**config.mk**
```make
export PLATFORM = ihp-sg13g2
export DESIGN_NAME = mux4_rr_arbiter
export DESIGN_NICKNAME = d
export VERILOG_FILES = /design/src/rtl/mux4_rr_arbiter.sv
export SDC_FILE = /design/constraint.sdc
export NUM_CORES = 1
export LEC_CHECK = 0
export ABC_AREA = 1
export BUFFER_PORTS_ARGS = -buffer_cell sg13g2_buf_2
export CAP_MARGIN = 20
export CORE_MARGIN = 22
export CORE_UTILIZATION = 40
export CTS_CLUSTER_SIZE = 5
export DETAILED_ROUTE_END_ITERATION = 16
export SLEW_MARGIN = 15
export SYNTH_ARGS = -nofsm -noshare
export SYNTH_HDL_FRONTEND = slang
export SYNTH_SLANG_ARGS = --single-unit
```
**constraint.sdc**
```tcl
create_clock -name clk -period 1.1 [get_ports clk]
set_input_delay 0.33 -clock clk [delete_from_list [all_inputs] [get_ports clk]]
set_output_delay 0.33 -clock clk [all_outputs]
set_load 0.1 [all_outputs]
```
**src/rtl/mux4_rr_arbiter.sv**
```systemverilog
`default_nettype none
// ============================================================================
// mux4_rr_arbiter
// Round-robin arbiter driving a shared 4:1 mux, with abort and watchdog release.
// Revision: 1.0
// ============================================================================
module mux4_rr_arbiter #(
    parameter int TIMEOUT = 16,
    parameter int CNT_W   = 8
) (
    input  logic       clk,
    input  logic       rst_n,
    input  logic [3:0] req,
    input  logic       done,
    output logic [3:0] gnt,
    output logic [1:0] sel,
    output logic       busy,
    output logic       timeout
);

    localparam logic [0:0] IDLE = 1'b0;
    localparam logic [0:0] BUSY = 1'b1;

    // With TIMEOUT=0 this wraps to all-ones, which is where cnt saturates.
    localparam logic [CNT_W-1:0] CNT_LAST = CNT_W'(TIMEOUT - 1);
    localparam logic             WDOG_EN  = (TIMEOUT != 0);

    logic [0:0]       state;
    logic [1:0]       ptr;
    logic [CNT_W-1:0] cnt;

    logic [3:0] rot;
    logic [1:0] off;
    logic [1:0] winner;
    logic       wdog_hit;
    logic       rel_any;

    // Rotate requests so bit 0 is the current highest-priority requester.
    assign rot = 4'({req, req} >> ptr);

    always_comb begin
        off = 2'd0;
        if (rot[0])      off = 2'd0;
        else if (rot[1]) off = 2'd1;
        else if (rot[2]) off = 2'd2;
        else if (rot[3]) off = 2'd3;
    end

    assign winner   = ptr + off;
    assign wdog_hit = WDOG_EN && (cnt == CNT_LAST);
    assign rel_any  = done || !req[sel] || wdog_hit;

    always_ff @(posedge clk or negedge rst_n) begin
        if (!rst_n) begin
            state   <= IDLE;
            gnt     <= 4'b0000;
            sel     <= 2'd0;
            busy    <= 1'b0;
            timeout <= 1'b0;
            ptr     <= 2'd0;
            cnt     <= '0;
        end else begin
            timeout <= 1'b0;
            case (state)
                IDLE: begin
                    if (|req) begin
                        state <= BUSY;
                        gnt   <= 4'b0001 << winner;
                        sel   <= winner;
                        busy  <= 1'b1;
                        cnt   <= '0;
                    end
                end
                BUSY: begin
                    if (rel_any) begin
                        state   <= IDLE;
                        gnt     <= 4'b0000;
                        busy    <= 1'b0;
                        ptr     <= sel + 2'd1;
                        // Pulse only when the watchdog alone caused the release.
                        timeout <= !done && req[sel] && wdog_hit;
                    end else if (cnt != CNT_LAST) begin
                        cnt <= cnt + 1'b1;
                    end
                end
                default: state <= IDLE;
            endcase
        end
    end

endmodule
`default_nettype wire
```
* Word level (Yosys, flattened, before mapping)
Cells that the tools add are included.
** Storage, ports and cells
- Logic and storage cells :: 52
- Bits in registers :: 19
- Output and inout port bits :: 8
- Bits of input ports :: 7
** Operators by class
- $lt $le $gt $ge :: 1
- Add/sub/neg operators :: 3
- Shifts and indexed selects :: 2
- Reductions and logical operators :: 11
- Bitwise operators :: 1
- Equal/unequal tests :: 6
- Multiplexer cells :: 21
** Operators by type and width (number)
- $mux 8 :: 3
- $pmux 8 s2 :: 1
- $add 8x1->8 const B :: 1
- $eq 8x4->1 const B :: 1
- $mux 2 :: 4
- $mux 4 :: 2
- $ne 8x4->1 const B :: 1
- $pmux 4 s2 :: 1
- $shr 8x2->4 :: 1
- $mux 1 :: 7
- $reduce_and 2->1 :: 3
- $ne 2x1->1 const B :: 2
- $ne 2x2->1 const B :: 2
- $pmux 1 s2 :: 2
- $reduce_or 4->1 :: 1
- $shl 1x2->4 const A :: 1
- $lt 2x3->1 const B :: 1
- $reduce_and 3->1 :: 1
- $add 2x1->2 const B :: 1
- $add 2x2->2 :: 1
- $bmux 1 s2 :: 1
- $logic_and 1x1->1 :: 2
- $logic_not 1->1 :: 2
- $logic_or 1x1->1 :: 2
- $not 1->1 :: 1

* Logic depth before layout (Yosys ltp)
- Depth after elaboration :: 9
- Depth in mapped cells :: 13
- Mapped depth without buffers :: 13

* Worst setup path after synthesis
No wires, ideal clock.
- Kind :: register to register
- Start :: reg sel[0]
- End :: reg cnt[3]
- Clock period less this slack :: 1.393 ns
- Path buffers :: 1
- Data required time :: 0.973 ns
- Stages on the path, launching flop included :: 11
- Path slack :: -0.293 ns
- Setup time :: 0.127 ns
- Arrival :: 1.266 ns
- Cell sequence :: dfrbpq_1 inv_4 a21oi_2 o21ai_1 a21o_1 nand2_1 nand2_2 nor2b_2 inv_4 buf_16 o21ai_1
** On the way
- Cells in the longest elaborated chain, start to end :: 7
** Ends and longest elaborated chain
- from (decl) :: line 16 : output logic [1:0] sel,
- from (signal assigned) :: line 69 : sel <= winner;
- $bmux 1 s2 :: line 51 : assign rel_any = done || !req[sel] || wdog_hit;
- $mux 1 (not written as such) :: line 51
- $logic_not 1->1 :: line 51
- $logic_or 1x1->1 (2 in a row) :: line 51
- $ne 2x2->1 (no source line)
- $reduce_and 3->1 (no source line)
- to (signal assigned) :: line 83 : cnt <= cnt + 1'b1;
- to (decl) :: line 30 : logic [CNT_W-1:0] cnt;
No other way between the ends. The select of a mux whose other input is x is not followed.
A chain may end at the register's enable or synchronous reset.

* Final worst setup path
- Start :: reg ptr[0]
- End :: reg gnt[0]
** On the way
- Cells in the longest elaborated chain, start to end :: 9
** Ends and longest elaborated chain
- from (decl) :: line 29 : logic [1:0] ptr;
- from (signal assigned) :: line 79 : ptr <= sel + 2'd1;
- $shr 8x2->4 :: line 39 : assign rot = 4'({req, req} >> ptr);
- $mux 2 :: line 46 : else if (rot[3]) off = 2'd3;
- $mux 2 :: line 45 : else if (rot[2]) off = 2'd2;
- $mux 2 :: line 44 : else if (rot[1]) off = 2'd1;
- $mux 2 :: line 43 : if (rot[0]) off = 2'd0;
- $add 2x2->2 (*) :: line 49 : assign winner = ptr + off;
- $shl 1x2->4 (*) :: line 68 : gnt <= 4'b0001 << winner;
- $mux 4 (*) :: line 66 : if (|req) begin
- $pmux 4 s2 (*) :: line 64 : case (state)
- to (signal assigned) :: line 68
- to (decl) :: line 15 : output logic [3:0] gnt,
Mark *: on every way between the ends. The rest lies on a longest branch, timed or not. The select of a mux whose other input is x is not followed.

==> run_results.csv <==
group,metric,value,unit
outcome,outcome,"finished, violations left",
outcome,violations,"negative setup slack",
timing,rsz0062_at_grt,"yes",
clock_network,cts_max_level,2,
timing,whs,297,ps
synthesis,synth_comb_area_leader,"simple AND/OR/NAND/NOR gates",
die,placementRows,18,
global_route,grt_pass1_wl,6370,um
power_and_ir_drop,clockPowerShare,10.6,%
die,die_w,116,um
cells_and_area,multi_input_area,1070,um2
synthesis,synth-simple-area-share,35.2,%
min_path,hp-class,"register to register",
timing,finalSetupViolCount,1,
power_and_ir_drop,switching_share,40.1,%
die,taps,0,
timing,hold_viol,0,
synthesis,seq_area_frac_synth,44.8,%
synthesis,syn-cell-area,2080,um2
power_and_ir_drop,p_sw,1360,uW
clock_network,cts_buffer_depth,2,
clock_network,numCtsBuffers,5,
synthesis,synth_commonest_cells,"nand2_1 (46), dfrbpq_1 (19), nand3_1 (17)",
timing,worst_pin_slew,226,ps
route,drc,0,
worst_setup_path,worstPathArrival,1180,ps
power_and_ir_drop,power.density,1280,nW/um2
cells_and_area,utilization,54.3,%
clock_network,cts_num_sinks,19,
power_and_ir_drop,max-vdd-ir-drop,0.0152,V
cells_and_area,area_growth,27.1,%
placed_design,port_buffers,14,
cells_and_area,finalNonFillerCells,207,
timing,min_period,1110,ps
timing,worst_slack,-9.51,ps
timing,drv_slew,0,
synthesis,synth_mux_area_share,0,%
synthesis,synth_xor_area_share,2.10,%
timing,max_freq,901,MHz
global_route,gr-total-overflow,0,
route,postRouteAntennaNets,0,
die,core,4870,um2
synthesis,netlist_instances,151,
die,initial_utilization,42.7,%
route,via_per_inst,5.48,
power_and_ir_drop,comb_power_share,49.2,%
placed_design,gp_congestion,0.476,
synthesis,synth_top_area_share,44.8,%
synthesis,ys_types,22,
placed_design,hpwlAfterDp,2900,um
synthesis,ys.warnings.count,1,
cells_and_area,diodes,0,
placed_design,dp.cells,190,
timing,timing.final.crit_share,101,%
synthesis,synth_compound_area_share,10.2,%
cells_and_area,register_area,936,um2
synthesis,synth-main-ff-cell,"dfrbpq_1",
route,drt-initial-drc-count,51,
worst_setup_path,cp-end-kind,"register",
global_route,antenna_found_initial,0,
power_and_ir_drop,power_frac_seq,40.2,%
route,wl,3870,um
synthesis,ys_ff_latch,19,
die,fp.dieH,116,um
power_and_ir_drop,leakagePower,0.151,uW
global_route,grt_max_degree,9,
cells_and_area,fill_cells,291,
cells_and_area,layout.nets,213,
synthesis,synth_largest_area_cell,"dfrbpq_1",
synthesis,syn_avg_cell_area,13.8,um2
synthesis,synthTopCellsByArea,"dfrbpq_1 (45%), nand2_1 (16%), nand3_1 (7.4%), o21ai_1 (6.1%), nand2_2 (4.2%)",
timing,finClkSkew,5.62,ps
clock_network,clock_latency,190,ps
route,drt-wirelength-per-cell,18.7,um
synthesis,syn-num-nets,158,
worst_setup_path,required,1170,ps
worst_setup_path,path_max_fanout,6,
die,dieArea,13500,um2
clock_network,clkTransAtPathRegs,40,ps
timing,drv_fanout,0,
clock_network,cts_tree,"done",
global_route,first_global_vias,1086,
worst_setup_path,worstSetupStartpointType,"register",
clock_network,root_buffer,"buf_4",
timing,timing.slew.headroom,91.0,%
cells_and_area,drive_gt1_share,33.8,%
route,dr_total_vias,1135,
placed_design,dp_slack,-163,ps
global_route,grtUsageTotal,4.24,%
route,firstDrtPassIters,4,
timing,setup_tns,-9.51,ps
worst_setup_path,crit_type,"register to register",
power_and_ir_drop,p_int,2030,uW
die,num_io_pins,15,
synthesis,yosysMostFrequentCell,"nand2_1",
run,cap_violations,0,
## timing repair
item | 4_1_cts | 5_1_grt
resized for setup | 3 | 25
endpoints found under the setup margin | 7 | 17
setup buffers | 1 | 8
pin swaps | 1 | 8
hold buffers | 0 | 0
## through the flow
| step | instance area, um2 | power, uW |
|---|---|---|
| floorplan | 2090 | 2440 |
| global placement | 2390 | 2810 |
| detailed placement | 2390 | 2840 |
| CTS | 2500 | 3230 |
| global route | 2640 | 3620 |
| finish | 2640 | 3390 |
## final timing paths
kind                        start      to  slack, ps  cells after the start
hold / removal             cnt[3]  cnt[3]        300                      2
setup / recovery           ptr[0]  gnt[0]        -10                     10
max in group asynchronous   rst_n  gnt[0]        540                      2
setup reg to reg           ptr[0]  gnt[0]        -10                     10
min in group asynchronous   rst_n  cnt[1]        350                      1
hold reg to reg            cnt[3]  cnt[3]        300                      2
## layout by cell type, fill, tap and decap left out
cell,synthesis,routed
buf_1,0,31
nand2_2,8,28
nand2_1,46,26
buf_2,0,18
nand3_1,17,17
dfrbpq_1,19,16
o21ai_1,14,14
inv_1,13,11
inv_2,3,5
a21oi_1,5,5
buf_4,0,5
nor2_2,2,4
nor2_1,6,4
nand2b_1,4,4
inv_4,2,3
dfrbpq_2,0,3
a21o_1,2,2
xnor2_1,2,2
buf_8,0,2
a21oi_2,1,1
nor3_1,1,1
nand4_1,1,1
nor2b_2,1,1
nand3b_1,1,1
xor2_1,1,1
nor2b_1,1,1
## routing by layer
metal	wire, um	vias to the layer above	track usage, %
Metal5	0	-	0
Metal4	83	0	0
Metal3	1470	29	5.57
Metal2	2320	496	12.3
Metal1	-	610	-
## cells by family after synthesis
family,count (synthesis)
XOR/XNOR,3
flip-flops,19
buffers and inverters,19
AO/OA/AOI/OAI,22
AND/OR/NAND/NOR,88
## cell type report
cell class / count / area share (%)
multi-input cells: 113 / 40.4
clock inverters: 1 / 0.206
flip-flops and latches: 19 / 35.5
inverters: 18 / 4.67
clock buffers: 7 / 3.30
repair buffers: 49 / 15.9
## flip-flops by register name (all words and copies together), names as in the netlist
signal	flops
busy	1
gnt	4
ptr	2
timeout	1
sel	2
state	1
cnt	8
## critical path, cell delays in order (launching register included)
cell and delay [ps]:
dfrbpq_2 240, inv_4 50, nand2_1 60, nand3_1 110, nand2_2 80, nand3_1 110, nand2_2 50, nand3_1 130
nand2_1 70, nand2_1 50, nand2_1 30
## power groups by stage
stage	Combinational [uW]	Sequential, uW	Clock [uW]
CTS	1500	1360	375
global placement	1450	1360	0
floorplan	784	1660	0
finish	1670	1360	360
detailed placement	1480	1370	0
global route	1840	1380	402
Power figures use the tool's default switching activity.
